==> config.mk <==
export PLATFORM = ihp-sg13g2
export DESIGN_NAME = tlul_checker_multi
export DESIGN_NICKNAME = d
export VERILOG_FILES = /design/src/rtl/tlul_chk_pkg.sv /design/src/rtl/tlul_pkg.sv /design/src/rtl/tlul_chk_port.sv /design/src/rtl/tlul_checker_multi.sv
export SDC_FILE = /design/constraint.sdc
export NUM_CORES = 1
export LEC_CHECK = 0
export ABC_AREA = 1
export BUFFER_PORTS_ARGS = -buffer_cell sg13g2_buf_4
export CAP_MARGIN = 25
export CORE_ASPECT_RATIO = 0.8
export CORE_MARGIN = 20
export CORE_UTILIZATION = 50
export CTS_BUF_LIST = sg13g2_buf_16
export DETAILED_ROUTE_END_ITERATION = 12
export PLACE_DENSITY = 0.84
export SYNTH_ARGS = -nofsm -noshare
export SYNTH_HDL_FRONTEND = slang
export SYNTH_HIERARCHICAL = 1
export SYNTH_SLANG_ARGS = --single-unit
==> constraint.sdc <==
create_clock -name clk_i -period 1.8 [get_ports clk_i]
set_input_delay 0.36 -clock clk_i [delete_from_list [all_inputs] [get_ports clk_i]]
set_output_delay 0.36 -clock clk_i [all_outputs]
set_load 0.005 [all_outputs]
==> src/rtl/tlul_chk_pkg.sv <==
// Error codes of the TL-UL protocol checker and the helper that ranks simultaneous violations.
package tlul_chk_pkg;

    typedef enum logic [2:0] {
        ErrNone     = 3'd0,
        ErrAStable  = 3'd1,
        ErrDStable  = 3'd2,
        ErrSrcBusy  = 3'd3,
        ErrNoReq    = 3'd4,
        ErrOpc      = 3'd5,
        ErrOverflow = 3'd6
    } err_e;

    // Lowest code wins when several violations hit in the same cycle.
    function automatic err_e pick_err(logic [6:1] hits);
        err_e code;
        code = ErrNone;
        for (int i = 6; i >= 1; i--) begin
            if (hits[i]) code = err_e'(3'(i));
        end
        return code;
    endfunction

endpackage

==> src/rtl/tlul_pkg.sv <==
// Minimal TileLink-UL channel definitions shared by the bus checker and its users.
package tlul_pkg;

    localparam int TL_AW  = 32;
    localparam int TL_DW  = 32;
    localparam int TL_AIW = 8;
    localparam int TL_DIW = 1;
    localparam int TL_SZW = 2;
    localparam int TL_DBW = TL_DW / 8;

    typedef enum logic [2:0] {
        PutFullData    = 3'h0,
        PutPartialData = 3'h1,
        Get            = 3'h4
    } tl_a_op_e;

    typedef enum logic [2:0] {
        AccessAck     = 3'h0,
        AccessAckData = 3'h1
    } tl_d_op_e;

    typedef struct packed {
        logic              a_valid;
        tl_a_op_e          a_opcode;
        logic [2:0]        a_param;
        logic [TL_SZW-1:0] a_size;
        logic [TL_AIW-1:0] a_source;
        logic [TL_AW-1:0]  a_address;
        logic [TL_DBW-1:0] a_mask;
        logic [TL_DW-1:0]  a_data;
        logic              d_ready;
    } tl_h2d_t;

    typedef struct packed {
        logic              d_valid;
        tl_d_op_e          d_opcode;
        logic [2:0]        d_param;
        logic [TL_SZW-1:0] d_size;
        logic [TL_AIW-1:0] d_source;
        logic [TL_DIW-1:0] d_sink;
        logic [TL_DW-1:0]  d_data;
        logic              d_error;
        logic              a_ready;
    } tl_d2h_t;

endpackage

==> src/rtl/tlul_chk_port.sv <==
// Single-port TL-UL monitor: pending-source table, channel stability history,
// outstanding/request counters and sticky first-error capture.
module tlul_chk_port
    import tlul_pkg::*;
    import tlul_chk_pkg::*;
#(
    parameter int SrcW   = 3,
    parameter int MaxOut = 4,
    parameter int CntW   = 16
) (
    input  logic                         clk_i,
    input  logic                         rst_ni,
    input  tl_h2d_t                      h2d,
    input  tl_d2h_t                      d2h,
    input  logic                         en_i,
    input  logic                         clear_i,
    output logic                         err_o,
    output logic                         err_next_o,
    output err_e                         err_code_o,
    output logic [$clog2(MaxOut+1)-1:0]  outstanding_o,
    output logic [CntW-1:0]              req_cnt_o
);

    localparam int Entries = 2 ** SrcW;
    localparam int OutW    = $clog2(MaxOut + 1);
    localparam logic [OutW-1:0] MaxOutV = OutW'(MaxOut);

    typedef struct packed {
        tl_a_op_e          op;
        logic [TL_SZW-1:0] size;
        logic [TL_AIW-1:0] source;
        logic [TL_AW-1:0]  address;
        logic [TL_DBW-1:0] mask;
        logic [TL_DW-1:0]  data;
    } a_hist_t;

    typedef struct packed {
        tl_d_op_e          op;
        logic [TL_SZW-1:0] size;
        logic [TL_AIW-1:0] source;
        logic              error;
        logic [TL_DW-1:0]  data;
    } d_hist_t;

    logic [Entries-1:0] valid_q, valid_d, is_get_q, is_get_d, valid_ret;
    logic               a_wait_q, a_wait_d, d_wait_q, d_wait_d;
    a_hist_t            a_hist_q, a_hist_d, a_now;
    d_hist_t            d_hist_q, d_hist_d, d_now;
    logic [OutW-1:0]    out_q, out_d;
    logic [CntW-1:0]    cnt_q, cnt_d;
    logic               err_q, err_d;
    err_e               code_q, code_d, code_now;

    logic               a_acc, d_acc, retire, full, allocate;
    logic [SrcW-1:0]    a_idx, d_idx;
    logic [6:1]         hits;
    tl_d_op_e           want_op;

    assign a_now = '{op: h2d.a_opcode, size: h2d.a_size, source: h2d.a_source,
                     address: h2d.a_address, mask: h2d.a_mask, data: h2d.a_data};
    assign d_now = '{op: d2h.d_opcode, size: d2h.d_size, source: d2h.d_source,
                     error: d2h.d_error, data: d2h.d_data};

    assign a_acc  = h2d.a_valid & d2h.a_ready;
    assign d_acc  = d2h.d_valid & h2d.d_ready;
    assign a_idx  = h2d.a_source[SrcW-1:0];
    assign d_idx  = d2h.d_source[SrcW-1:0];
    assign retire = d_acc & valid_q[d_idx];
    assign full   = (out_q == MaxOutV) & ~retire;

    // The response retires first so a same-cycle request may reuse its source.
    always_comb begin
        valid_ret = valid_q;
        if (retire) valid_ret[d_idx] = 1'b0;
    end

    // An overflowing or colliding request is flagged but never enters the table,
    // which keeps the outstanding count equal to the number of live entries.
    assign allocate = a_acc & ~valid_ret[a_idx] & ~full;
    assign want_op  = is_get_q[d_idx] ? AccessAckData : AccessAck;

    always_comb begin
        hits[1] = a_wait_q & (~h2d.a_valid | (a_now != a_hist_q));
        hits[2] = d_wait_q & (~d2h.d_valid | (d_now != d_hist_q));
        hits[3] = a_acc & valid_ret[a_idx];
        hits[4] = d_acc & ~valid_q[d_idx];
        hits[5] = retire & (d2h.d_opcode != want_op);
        hits[6] = a_acc & full;
    end

    assign code_now = pick_err(hits);

    always_comb begin
        valid_d  = valid_ret;
        is_get_d = is_get_q;
        if (allocate) begin
            valid_d[a_idx]  = 1'b1;
            is_get_d[a_idx] = (h2d.a_opcode == Get);
        end

        unique case ({allocate, retire})
            2'b10:   out_d = out_q + 1'b1;
            2'b01:   out_d = out_q - 1'b1;
            default: out_d = out_q;
        endcase

        cnt_d    = (a_acc && (cnt_q != '1)) ? cnt_q + 1'b1 : cnt_q;
        a_wait_d = h2d.a_valid & ~d2h.a_ready;
        d_wait_d = d2h.d_valid & ~h2d.d_ready;
        a_hist_d = a_now;
        d_hist_d = d_now;

        err_d  = err_q;
        code_d = code_q;
        if (clear_i) begin
            err_d  = 1'b0;
            code_d = ErrNone;
        end else if (en_i && !err_q && (code_now != ErrNone)) begin
            err_d  = 1'b1;
            code_d = code_now;
        end
    end

    always_ff @(posedge clk_i or negedge rst_ni) begin
        if (!rst_ni) begin
            valid_q  <= '0;
            is_get_q <= '0;
            a_wait_q <= 1'b0;
            d_wait_q <= 1'b0;
            a_hist_q <= '0;
            d_hist_q <= '0;
            out_q    <= '0;
            cnt_q    <= '0;
            err_q    <= 1'b0;
            code_q   <= ErrNone;
        end else begin
            valid_q  <= valid_d;
            is_get_q <= is_get_d;
            a_wait_q <= a_wait_d;
            d_wait_q <= d_wait_d;
            a_hist_q <= a_hist_d;
            d_hist_q <= d_hist_d;
            out_q    <= out_d;
            cnt_q    <= cnt_d;
            err_q    <= err_d;
            code_q   <= code_d;
        end
    end

    assign err_o         = err_q;
    assign err_next_o    = err_d;
    assign err_code_o    = code_q;
    assign outstanding_o = out_q;
    assign req_cnt_o     = cnt_q;

endmodule

==> src/rtl/tlul_checker_multi.sv <==
// N-port TL-UL protocol checker: per-port monitors plus the interrupt reduction
// and the registered record of which port failed first.
module tlul_checker_multi
    import tlul_pkg::*;
    import tlul_chk_pkg::*;
#(
    parameter int N      = 2,
    parameter int SrcW   = 3,
    parameter int MaxOut = 4,
    parameter int CntW   = 16
) (
    input  logic                                   clk_i,
    input  logic                                   rst_ni,
    input  tl_h2d_t [N-1:0]                        h2d,
    input  tl_d2h_t [N-1:0]                        d2h,
    input  logic [N-1:0]                           en_i,
    input  logic                                   clear_i,
    output logic [N-1:0]                           err_o,
    output err_e [N-1:0]                           err_code_o,
    output logic                                   err_any_o,
    output logic [((N > 1) ? $clog2(N) : 1)-1:0]   first_port_o,
    output logic [N-1:0][$clog2(MaxOut+1)-1:0]     outstanding_o,
    output logic [N-1:0][CntW-1:0]                 req_cnt_o
);

    localparam int FpW = (N > 1) ? $clog2(N) : 1;

    logic [N-1:0]   err_next;
    logic           any_q, any_d;
    logic [FpW-1:0] first_q, first_d, first_hit;

    for (genvar gi = 0; gi < N; gi++) begin : g_port
        tlul_chk_port #(
            .SrcW   (SrcW),
            .MaxOut (MaxOut),
            .CntW   (CntW)
        ) u_port (
            .clk_i         (clk_i),
            .rst_ni        (rst_ni),
            .h2d           (h2d[gi]),
            .d2h           (d2h[gi]),
            .en_i          (en_i[gi]),
            .clear_i       (clear_i),
            .err_o         (err_o[gi]),
            .err_next_o    (err_next[gi]),
            .err_code_o    (err_code_o[gi]),
            .outstanding_o (outstanding_o[gi]),
            .req_cnt_o     (req_cnt_o[gi])
        );
    end

    // Looking at next-state flags lets first_port_o land in the same cycle as err_o.
    always_comb begin
        first_hit = '0;
        for (int i = N - 1; i >= 0; i--) begin
            if (err_next[i]) first_hit = FpW'(i);
        end
        any_d   = |err_next;
        first_d = first_q;
        if (clear_i) begin
            first_d = '0;
        end else if (!any_q && any_d) begin
            first_d = first_hit;
        end
    end

    always_ff @(posedge clk_i or negedge rst_ni) begin
        if (!rst_ni) begin
            any_q   <= 1'b0;
            first_q <= '0;
        end else begin
            any_q   <= any_d;
            first_q <= first_d;
        end
    end

    assign err_any_o    = any_q;
    assign first_port_o = first_q;

endmodule

==> out/metrics.yaml, run 1 <==
n_antenna_cell: 0
seq_area_frac_synth_pct: 60.9
drt-total-wl_um: 66300
clock_latency_ns: 0.27
min_path_cells: 1
syn2layout_area_growth_pct: 37.5
viasPerCell: 5.89
relSlewSlack_pct: 88.2
whs_ns: 0.184
drv_cap: 0
startpoint_type: "flip-flop"
syn_area_um2: 27200
p_leak_uw: 1.33
vias: 13300
yosysMostFrequentCell: "dfrbpq_1"
core_area_um2: 53200
post-route-cell-area_um2: 37400
slowest_delay_ns: 0.19
synth_nets: 1823
reg2reg_depth: 24
cts-root-buf: "buf_16"
die_w_um: 301
grt_start_max_net_pins: 9
portBuffers: 314
stdcell_count: 2254
skew_ns: 0.00476
switching_share_pct: 18.1
cp.arrival_ns: 2.13
max_slew.worst_pin.slew_ns: 0.297
dp_slack_ns: -0.345
yosysTopAreaCell: "dfrbpq_1"
yosys_warnings: 5
gp_congestion: 0.571
setup_slack_ns: -0.188
final_nets: 2531
synthDistinctLibCells: 33
p_seq_share_pct: 54.6
criticalPathCategory: "flip-flop to flip-flop"
violations: "negative setup slack"
dp_hpwl_um: 51700
syn_avg_cell_area_um2: 17.6
grt_pass1_wl_um: 97400
slew_violations: 0
drc: 0
dp_cells: 2117
syn_inst: 1542
grt_pass1_vias: 13600
cp-end-kind: "flip-flop"
p_int_uw: 16700
drtAntennaViolNets: 0
crit_chain: "nand2_2 -> nor2b_2 -> nand3_1 -> buf_2 -> nor2_2 -> nand2_2 -> nor2_2 -> nand2_2 -> inv_2 -> nand2_2 -> inv_2 -> nand2_2 -> nor2_2 -> nand2_2 -> inv_2 -> nand2_2 -> nor2_2 -> inv_2 -> nand2_2 -> nand2_2 -> buf_1 -> buf_8 -> nand2_2 -> xnor2_1"
grt_usage_pct: 11.1
setup_viol: 23
required_ns: 1.95
cts_buffers: 52
crit_cells: 24
drive_above_1_share_pct: 25.2
comb_power_share_pct: 11.5
clock-sinks: 338
grt_setup_unrepaired: "yes"
p_switching_uw: 3700
fanout_violations: 0
power.share.clock_pct: 33.9
clk_pin_slew_ns: 0.02
tns_ns: -2.35
hold_buffers: 0
ys_ff_latch: 338
htree_levels: 3
die_area_um2: 74800
boundaryPins: 329
drtPass1Iterations: 4
slowest_stage: "dfrbpq_2"
hold_viol_final: 0
synthFlopType: "dfrbpq_1"
drtIter0Drc: 746
grt-ovfl-total: 0
row_count: 54
critPathBufInv: 7
synth_common_cells: "dfrbpq_1, inv_1, nand2_1"
fmax_ghz: 0.503
fin_crit_ns: 1.99
grt_antenna_before_repair: 0
status: "finished, violations left"
crit_top_cell: "nand2_2"
powerDensity_nw_per_um2: 547
synthTopCellsByArea: "dfrbpq_1, nand2_1, inv_1"
cts_tree: "built"
hp-class: "primary input to flip-flop"
finalCritPeriodShare_pct: 110
crit_family: "simple AND/OR/NAND/NOR gates"
irDropWorstVdd_mv: 28.0
placed_area_um2: 33700
cp_max_fo: 5
num-fill-cells: 2214
cts_buffer_depth: 3
yosysTopAreaCellShare_pct: 60.9
tapCellCount: 0
die_height_um: 249
wl_per_cell_um: 29.4
initial_utilization_pct: 51.1
==> worst paths after layout <==
path                                                                start  slack (ns)                                          to
worst min-delay path                                               h2d[2]        0.18      g_port[0].u_port/a_hist_q[1]$_DFF_PN0_
min in group asynchronous                                          rst_ni        0.46     g_port[1].u_port/a_hist_q[61]$_DFF_PN0_
max in group asynchronous                                          rst_ni        0.85  g_port[0].u_port/req_cnt_o[12]$_DFFE_PN0P_
worst max-delay path            g_port[1].u_port/req_cnt_o[0]$_DFFE_PN0P_       -0.19  g_port[1].u_port/req_cnt_o[13]$_DFFE_PN0P_
worst max register to register  g_port[1].u_port/req_cnt_o[0]$_DFFE_PN0P_       -0.19  g_port[1].u_port/req_cnt_o[13]$_DFFE_PN0P_
worst min register to register  g_port[1].u_port/req_cnt_o[2]$_DFFE_PN0P_        0.29   g_port[1].u_port/req_cnt_o[2]$_DFFE_PN0P_
==> power by group through the flow <==
stage,sequential (µW),combinational [µW],clock (µW)
3_3_place_gp,11200,2060,0
6_report,11200,2340,6940
2_1_floorplan,11100,894,0
5_1_grt,11200,2550,7220
4_1_cts,11200,2210,6960
3_5_place_dp,11200,2130,0
==> sequential cells by signal, summed over array words and instances, names as in the netlist <==
| name | flops |
|---|---|
| g_port.u_port/a_hist_q | 162 |
| g_port.u_port/req_cnt_o | 32 |
| g_port.u_port/valid_q | 16 |
| first_port_o | 1 |
| g_port.u_port/outstanding_o | 6 |
| g_port.u_port/is_get_q | 16 |
| g_port.u_port/err_o | 2 |
| g_port.u_port/err_code_o | 6 |
| err_any_o | 1 |
| g_port.u_port/a_wait_q | 2 |
| g_port.u_port/d_hist_q | 92 |
| g_port.u_port/d_wait_q | 2 |
==> area by class of cell <==
class                      count  area [µm²]  share of cell area (%)
sequential                   338       16600                    44.3
multi-input combinational    937        9210                    24.6
timing repair buffer         668        7530                    20.1
clock buffer                  58        2630                    7.03
inverter                     253        1470                    3.93
==> layer usage <==
metal,routed length (µm),GRT usage (%),vias to the layer above
Metal5,0,0,-
Metal4,2890,0.521,0
Metal3,28000,17.2,386
Metal2,35400,27.8,6159
Metal1,-,-,6723
==> through the flow <==
| step | util [%] | power, µW |
|---|---|---|
| global placement | 63.3 | 13200 |
| floorplan | - | 12000 |
| detailed placement | 63.3 | 13300 |
| CTS | 68.9 | 20300 |
| finish | 70.3 | 20400 |
| global route | 70.3 | 21000 |
==> cells by family after synthesis <==
family / count (synthesis) / share of synthesized area (%)
compound gates: 152 / 6.01
xor+xnor: 87 / 4.64
flops: 338 / 60.9
buf+inv: 267 / 6.32
simple gates: 698 / 22.2
==> cell usage in the layout, fill, tap and decap left out, types with 3 or more instances in the layout <==
master	Yosys	final
buf_1	4	312
a21oi_1	11	8
nand4_1	37	37
a221oi_1	25	25
nor2_2	24	34
nor2b_1	71	69
dfrbpq_1	338	334
buf_8	3	12
buf_4	2	315
buf_16	3	62
dfrbpq_2	0	4
nand3_1	75	75
nand2b_1	44	44
nand3b_1	5	5
a21oi_2	1	4
buf_2	2	25
o21ai_1	51	51
a22oi_1	64	64
inv_4	4	7
nor2b_2	4	6
nand2_1	207	161
inv_1	240	233
nor4_2	0	3
inv_8	2	3
inv_2	7	10
nand2_2	30	76
xor2_1	47	47
nor2_1	119	109
nor3_2	2	4
xnor2_1	40	40
nor3_1	38	36
nor4_1	37	34
==> what timing repair did <==
| item | CTS | global route |
|---|---|---|
| resized for setup | 13 | 95 |
| endpoints found under the setup margin | 23 | 68 |
| setup buffers | 42 | 39 |
| pin swaps | 10 | 50 |
Power figures use the tool's default switching activity.
==> inputs of run 2 (changes only) <==
--- a/config.mk
+++ b/config.mk
@@ -6,14 +6,16 @@
 export NUM_CORES = 1
 export LEC_CHECK = 0
 export ABC_AREA = 1
-export BUFFER_PORTS_ARGS = -buffer_cell sg13g2_buf_4
+export BUFFER_PORTS_ARGS = -buffer_cell sg13g2_buf_2
 export CAP_MARGIN = 25
+export CELL_PAD_IN_SITES_DETAIL_PLACEMENT = 0
+export CELL_PAD_IN_SITES_GLOBAL_PLACEMENT = 1
 export CORE_ASPECT_RATIO = 0.8
 export CORE_MARGIN = 20
-export CORE_UTILIZATION = 50
+export CORE_UTILIZATION = 40
 export CTS_BUF_LIST = sg13g2_buf_16
 export DETAILED_ROUTE_END_ITERATION = 12
-export PLACE_DENSITY = 0.84
+export PLACE_DENSITY = 0.83
 export SYNTH_ARGS = -nofsm -noshare
 export SYNTH_HDL_FRONTEND = slang
 export SYNTH_HIERARCHICAL = 1
==> out/metrics.yaml, run 2 (synthesis gave the netlist of run 1 again) <==
status: "finished, violations left"
violations: "negative setup slack"
grt_most_used_layer: "Metal2"
p_seq_share_pct: 55.5  # +0.9 points
slowest_stage: "buf_2"
placed_area_um2: 32300  # -4.1%
postLayoutCoreUtil_pct: 52.7  # -18 points
boundaryPins: 329  # unchanged
critPathBufInv: 5  # -2
drive_above_1_share_pct: 23.8  # -1.4 points
crit_chain: "buf_2 -> inv_4 -> nor2_2 -> nand3_1 -> nand2_1 -> nor2_2 -> nand2_2 -> buf_8 -> nand3b_1 -> nand3_1 -> nand2_1 -> nor2_2 -> nand2_2 -> nand2_1 -> nand2_1 -> nor2b_1 -> nand3_1 -> buf_1 -> nand3_1 -> buf_2 -> nand3_1 -> nand2_1"
p_leak_uw: 2.23  # +67%
grtUsagemetal2_pct: 21.8  # -6.0 points
final_nets: 2522  # -0.36%
ff_latch_area_um2: 16600  # about the same
reg2reg_depth: 22  # -8.3%
drtIter0Drc: 529  # -29%
clk_pin_slew_ns: 0.02  # about the same
initial_utilization_pct: 40.5  # -11 points
drv_cap: 0  # unchanged
min_path_cells: 1  # unchanged
htree_levels: 3  # unchanged
post-route-cell-area_um2: 35400  # -5.4%
syn2layout_area_growth_pct: 30.0
cts-root-buf: "buf_16"
dp_hpwl_um: 51800  # +0.18%
largest_register_ffs: 162  # unchanged
drt-total-wl_um: 62900  # -5.2%
die_area_um2: 90600  # +21%
n_antenna_cell: 0  # unchanged
gp_congestion: 0.568  # -0.47%
drc: 0  # unchanged
slowest_delay_ns: 0.12  # -0.07 ns
die_w_um: 332  # +10%
die_height_um: 273  # +9.9%
cts_tree: "built"
drtAntennaViolNets: 0  # unchanged
irDropWorstVdd_mv: 17.5  # -38%
grt_start_max_net_pins: 9  # unchanged
power.share.clock_pct: 34.6  # +0.7 points
switching_share_pct: 17.9  # -0.22 points
p_int_uw: 16500  # -1.6%
p_switching_uw: 3590  # -3.0%
core_area_um2: 67200  # +26%
finalPower_uw: 20100  # -1.9%
required_ns: 1.95  # about the same
grt_pass1_wl_um: 94100  # -3.4%
slew_violations: 0  # unchanged
setup_slack_ns: -0.0230  # +0.165 ns
layout_common_cells: "buf_2, dfrbpq_1, buf_1, inv_1, nand2_1"
layout_commonest_cell: "buf_2"
grt_antenna_before_repair: 0  # unchanged
cp.arrival_ns: 1.97  # -0.16 ns
clock-sinks: 338  # unchanged
tapCellCount: 0  # unchanged
dp_cells: 2162  # +2.1%
fanout_violations: 0  # unchanged
max_slew.worst_pin.slew_ns: 0.265  # -0.0317 ns
holdPathEnd: "g_port[1].u_port/a_hist_q[46]$_DFF_PN0_"
setup_viol: 8  # -65%
cp_max_fo: 8  # +3
num-fill-cells: 3725  # +68%
row_count: 61  # +13%
dp_slack_ns: -0.454  # -0.110 ns
relSlewSlack_pct: 89.4  # +1.3 points
criticalPathCategory: "primary input to flip-flop"
viasPerCell: 5.63  # -4.3%
grt_usage_pct: 8.93  # -2.2 points
cts_buffer_depth: 3  # unchanged
hold_viol_final: 0  # unchanged
clock_latency_ns: 0.27  # about the same
cts_buffers: 52  # unchanged
grt_pass1_vias: 13500  # -0.58%
use_metal4_pct: 0.120  # -0.40 points
fmax_ghz: 0.549  # +9.0%
r2r_slack_ns: -0.02  # +0.16 ns
multi_input_area_um2: 9120  # -0.93%
r2r_end: "g_port[1].u_port/req_cnt_o[1]$_DFFE_PN0P_"
stdcell_count: 2245  # -0.40%
hp-class: "primary input to flip-flop"
portBuffers: 314  # unchanged
fin_crit_ns: 1.82  # -0.165 ns
crit_family: "simple AND/OR/NAND/NOR gates"
hold_buffers: 0  # unchanged
grt_util_metal3_pct: 14.6  # -2.6 points
startpoint_type: "primary input"
skew_ns: 0.00663  # +0.00187 ns
finalCritPeriodShare_pct: 101  # -9.2 points
regMostFlops: "g_port.u_port/a_hist_q"
comb_power_share_pct: 9.9  # -1.6 points
rr_startpoint: "g_port[1].u_port/req_cnt_o[1]$_DFFE_PN0P_"
grt_setup_unrepaired: "yes"
powerDensity_nw_per_um2: 567  # +3.7%
drtPass1Iterations: 5  # +1
cp-end-kind: "flip-flop"
hold_start: "h2d[133]"
wl_per_cell_um: 28.0  # -4.8%
grt-ovfl-total: 0  # unchanged
vias: 12700  # -4.7%
run 2: cell types whose count changed in the layout (fill, tap and decap cells not counted), moves of 3 or more:
cell	delta
buf_1	-4
buf_16	-3
buf_2	+310
buf_4	-308
buf_8	-4
nand2_1	+27
nand2_2	-27
nor2_1	+4
nor2_2	-4
run 2: how the worst max path moves through the flow:
stage	startpoint	endpoint	slack (ns)	depth (start not counted)
floorplan	d2h[35]	first_port_o$_DFFE_PN0P_	0.008	23
global placement	h2d[104]	first_port_o$_DFFE_PN0P_	-0.38	18
detailed placement	h2d[104]	first_port_o$_DFFE_PN0P_	-0.45	18
CTS	g_port[0].u_port/a_hist_q[47]$_DFF_PN0_	first_port_o$_DFFE_PN0P_	-0.01	18
global route	g_port[1].u_port/req_cnt_o[1]$_DFFE_PN0P_	g_port[1].u_port/req_cnt_o[8]$_DFFE_PN0P_	-0.18	22
finish	d2h[36]	g_port[0].u_port/err_code_o[1]$_DFFE_PN0P_	-0.02	22
run 2: per-stage QoR:
| stage | TNS [ns] | hold slack (ns) |
|---|---|---|
| floorplan | 0 | 0.266 |
| global placement | -6.90 | 0.279 |
| detailed placement | -8.57 | 0.283 |
| CTS | -0.0189 | 0.134 |
| global route | -4.46 | 0.137 |
| finish | -0.0871 | 0.186 |
run 2: final cells by class:
| cell class | instances | area share, % |
|---|---|---|
| clock buffer | 58 | 7.44 |
| sequential | 338 | 46.8 |
| inverter | 253 | 4.10 |
| multi-input combinational | 937 | 25.8 |
| timing repair buffer | 659 | 15.9 |
run 2: power groups by stage:
| stage | Clock [µW] | Sequential (µW) | Combinational [µW] |
|---|---|---|---|
| floorplan | 0 | 11100 | 894 |
| global placement | 0 | 11200 | 1860 |
| detailed placement | 0 | 11200 | 1920 |
| CTS | 7020 | 11100 | 1950 |
| global route | 7270 | 11200 | 2210 |
| finish | 6940 | 11100 | 1980 |
run 2: metal layers:
layer   share of wire (%)  wire length, µm
Metal2                 52            33000
Metal3                 45            28200
Metal4                2.6             1660
Metal5             0.0064                4
run 2: what timing repair did:
item | 4_1_cts | 5_1_grt
setup buffers | 7 | 19
setup endpoints to repair | 21 | 64
resized for setup | 14 | 44
pin swaps | 12 | 26
==> inputs of run 3 (changes only) <==
--- a/config.mk
+++ b/config.mk
@@ -12,10 +12,10 @@
 export CELL_PAD_IN_SITES_GLOBAL_PLACEMENT = 1
 export CORE_ASPECT_RATIO = 0.8
 export CORE_MARGIN = 20
-export CORE_UTILIZATION = 40
-export CTS_BUF_LIST = sg13g2_buf_16
+export CORE_UTILIZATION = 41
+export CTS_BUF_LIST = sg13g2_buf_4 sg13g2_buf_8
 export DETAILED_ROUTE_END_ITERATION = 12
-export PLACE_DENSITY = 0.83
+export PLACE_DENSITY = 0.85
 export SYNTH_ARGS = -nofsm -noshare
 export SYNTH_HDL_FRONTEND = slang
 export SYNTH_HIERARCHICAL = 1
==> constraint.sdc (replaced) <==
create_clock -name clk_i -period 1.5 [get_ports clk_i]
set_input_delay 0.3 -clock clk_i [delete_from_list [all_inputs] [get_ports clk_i]]
set_output_delay 0.3 -clock clk_i [all_outputs]
set_load 0.005 [all_outputs]
==> out/metrics.yaml, run 3 (synthesis gave the netlist of run 1 again) <==
critPathBufInv: 16  # +11
wl_metal2_um: 34100  # +3.4%
row_count: 60  # -1.6%
core_area_um2: 65200  # -2.9%
switching_share_pct: 19.2  # +1.3 points
crit_family: "buffers and inverters"
vias: 13400  # +5.8%
wl_per_cell_um: 27.0  # -3.5%
crit_path_start: "g_port[0].u_port/req_cnt_o[0]$_DFFE_PN0P_"
finalCritPeriodShare_pct: 125
grt_setup_unrepaired: "yes"
drv_cap: 0  # unchanged
grt_antenna_before_repair: 0  # unchanged
clk_pin_slew_ns: 0.03  # about the same
boundaryPins: 329  # unchanged
clock_latency_ns: 0.30  # +0.03 ns
portBuffers: 314  # unchanged
max_slew.worst_pin.slew_ns: 0.292  # +0.0264 ns
fanout_violations: 0  # unchanged
drtIter0Drc: 521  # -1.5%
grt_start_max_net_pins: 9  # unchanged
grt_usage_pct: 9.56  # +0.63 points
slowest_stage: "dfrbpq_2"
cts_buffer_depth: 3  # unchanged
post-route-cell-area_um2: 35800  # +1.3%
drtAntennaViolNets: 0  # unchanged
cts_buffers: 52  # unchanged
drive_above_1_share_pct: 24.6  # +0.81 points
placed_area_um2: 33400  # +3.3%
drtPass1Iterations: 5  # unchanged
regMostFlops: "g_port.u_port/a_hist_q"
layout_commonest_cell: "buf_1"
cp.arrival_ns: 2.05  # +0.08 ns
p_switching_uw: 4080  # +14%
hp-class: "primary input to flip-flop"
relSlewSlack_pct: 88.4  # -1.1 points
wl_metal3_um: 31100  # +10%
p_leak_uw: 2.05  # -8.0%
r2r_end: "g_port[0].u_port/req_cnt_o[6]$_DFFE_PN0P_"
grt-ovfl-total: 0  # unchanged
criticalPathCategory: "flip-flop to flip-flop"
power.share.clock_pct: 24.1  # -11 points
cts_tree: "built"
gp_congestion: 0.575  # +1.2%
layout_common_cells: "buf_1, buf_2, dfrbpq_1, inv_1, nand2_1"
crit_cells: 22  # unchanged
slew_violations: 0  # unchanged
postLayoutCoreUtil_pct: 54.9  # +2.3 points
topRoutingLayerUsed: "Metal4"
skew_ns: 0.0113  # +0.00469 ns
reg2reg_depth: 22  # unchanged
grt_pass1_vias: 14300  # +5.8%
grt_pass1_wl_um: 99200  # +5.5%
die_w_um: 328  # -1.1%
die_area_um2: 88700  # -2.1%
die_height_um: 270  # -1.0%
final_nets: 2720  # +7.9%
startpoint_type: "flip-flop"
clock-sinks: 338  # unchanged
dp_cells: 2289  # +5.9%
comb_power_share_pct: 13.5  # +3.6 points
largest_register_ffs: 162  # unchanged
status: "finished, violations left"
r2r_slack_ns: -0.37  # -0.35 ns
initial_utilization_pct: 41.7  # +1.2 points
slowest_delay_ns: 0.19  # +0.07 ns
htree_levels: 3  # unchanged
required_ns: 1.68  # -0.27 ns
tapCellCount: 0  # unchanged
syn2layout_area_growth_pct: 31.7
viasPerCell: 5.48  # -2.8%
fin_crit_ns: 1.87
cp-end-kind: "flip-flop"
wl_metal4_um: 830  # -50%
hold_buffers: 0  # unchanged
cp_max_fo: 2  # -6
rr_startpoint: "g_port[0].u_port/req_cnt_o[0]$_DFFE_PN0P_"
p_int_uw: 17200  # +4.5%
fmax_ghz: 0.534
n_antenna_cell: 0  # unchanged
powerDensity_nw_per_um2: 594  # +4.8%
dp_hpwl_um: 53800  # +3.9%
whs_ns: 0.0930  # -0.0928 ns
hold_viol_final: 0  # unchanged
irDropWorstVdd_mv: 10.5  # -40%
violations: "negative setup slack"
crit_chain: "nand2_2 -> nor2b_2 -> nand3_1 -> nor2_2 -> buf_1 -> buf_1 -> buf_1 -> buf_1 -> buf_2 -> buf_2 -> buf_2 -> buf_1 -> buf_1 -> buf_1 -> buf_2 -> buf_2 -> buf_2 -> buf_2 -> buf_2 -> buf_2 -> nand2_2 -> xnor2_1"
cts-root-buf: "buf_8"
tns_ns: -12.16  # -12.07 ns
stdcell_count: 2443  # +8.8%
setup_viol: 79  # +71
crit_top_cell: "buf_2"
drt-total-wl_um: 66000  # +5.0%
setup_slack_ns: -0.371  # -0.348 ns
drc: 0  # unchanged
crit_end: "g_port[0].u_port/req_cnt_o[6]$_DFFE_PN0P_"
p_seq_share_pct: 62.4  # +6.9 points
run 3: changes by cell type in the layout (fill, tap and decap cells not counted), sizes merged:
cell	delta
buf	+197
inv	+1
run 3: per-stage QoR:
step,power (µW),setup WS (ns)
6_report,21300,-0.371
5_1_grt,22000,-0.600
4_1_cts,21300,-0.395
3_5_place_dp,16000,-0.622
3_3_place_gp,15900,-0.601
2_1_floorplan,14500,-0.184
run 3: how the worst min path moves through the flow:
| stage | from | cells past startpoint | endpoint |
|---|---|---|---|
| floorplan | g_port[0].u_port/is_get_q[0]$_DFFE_PN0P_ | 2 | g_port[0].u_port/is_get_q[0]$_DFFE_PN0P_ |
| global placement | g_port[0].u_port/is_get_q[3]$_DFFE_PN0P_ | 2 | g_port[0].u_port/is_get_q[3]$_DFFE_PN0P_ |
| detailed placement | g_port[0].u_port/outstanding_o[2]$_DFFE_PN0P_ | 1 | g_port[0].u_port/outstanding_o[2]$_DFFE_PN0P_ |
| CTS | h2d[52] | 1 | g_port[0].u_port/a_hist_q[51]$_DFF_PN0_ |
| finish | h2d[169] | 1 | g_port[1].u_port/a_hist_q[79]$_DFF_PN0_ |
| global route | h2d[52] | 1 | g_port[0].u_port/a_hist_q[51]$_DFF_PN0_ |
run 3: cell type report:
type                    count  area, µm²
multi-input cells         937       9190
inverters                 253       1470
flip-flops and latches    338      16600
clock buffers              57       1340
repair buffers            857       7230
fillers                  3633      29400
clock inverters             1       18.1
run 3: metal layers:
metal / track usage [%] / vias to the layer above
Metal5: 0 / -
Metal4: 0.0629 / 0
Metal3: 16.4 / 139
Metal2: 22.3 / 6159
Metal1: - / 7082
run 3: power by group through the flow:
stage	Combinational [µW]	Sequential (µW)	Clock [µW]
after floorplan	1090	13400	0
after global placement	2510	13400	0
after detailed placement	2580	13400	0
after CTS	2820	13300	5160
after global routing	3170	13400	5490
final	2880	13300	5120
run 3: what timing repair did:
item                       4_1_cts  5_1_grt
resized for setup               65       26
pin swaps                       52       31
setup buffers                   94       18
setup endpoints to repair       78       80
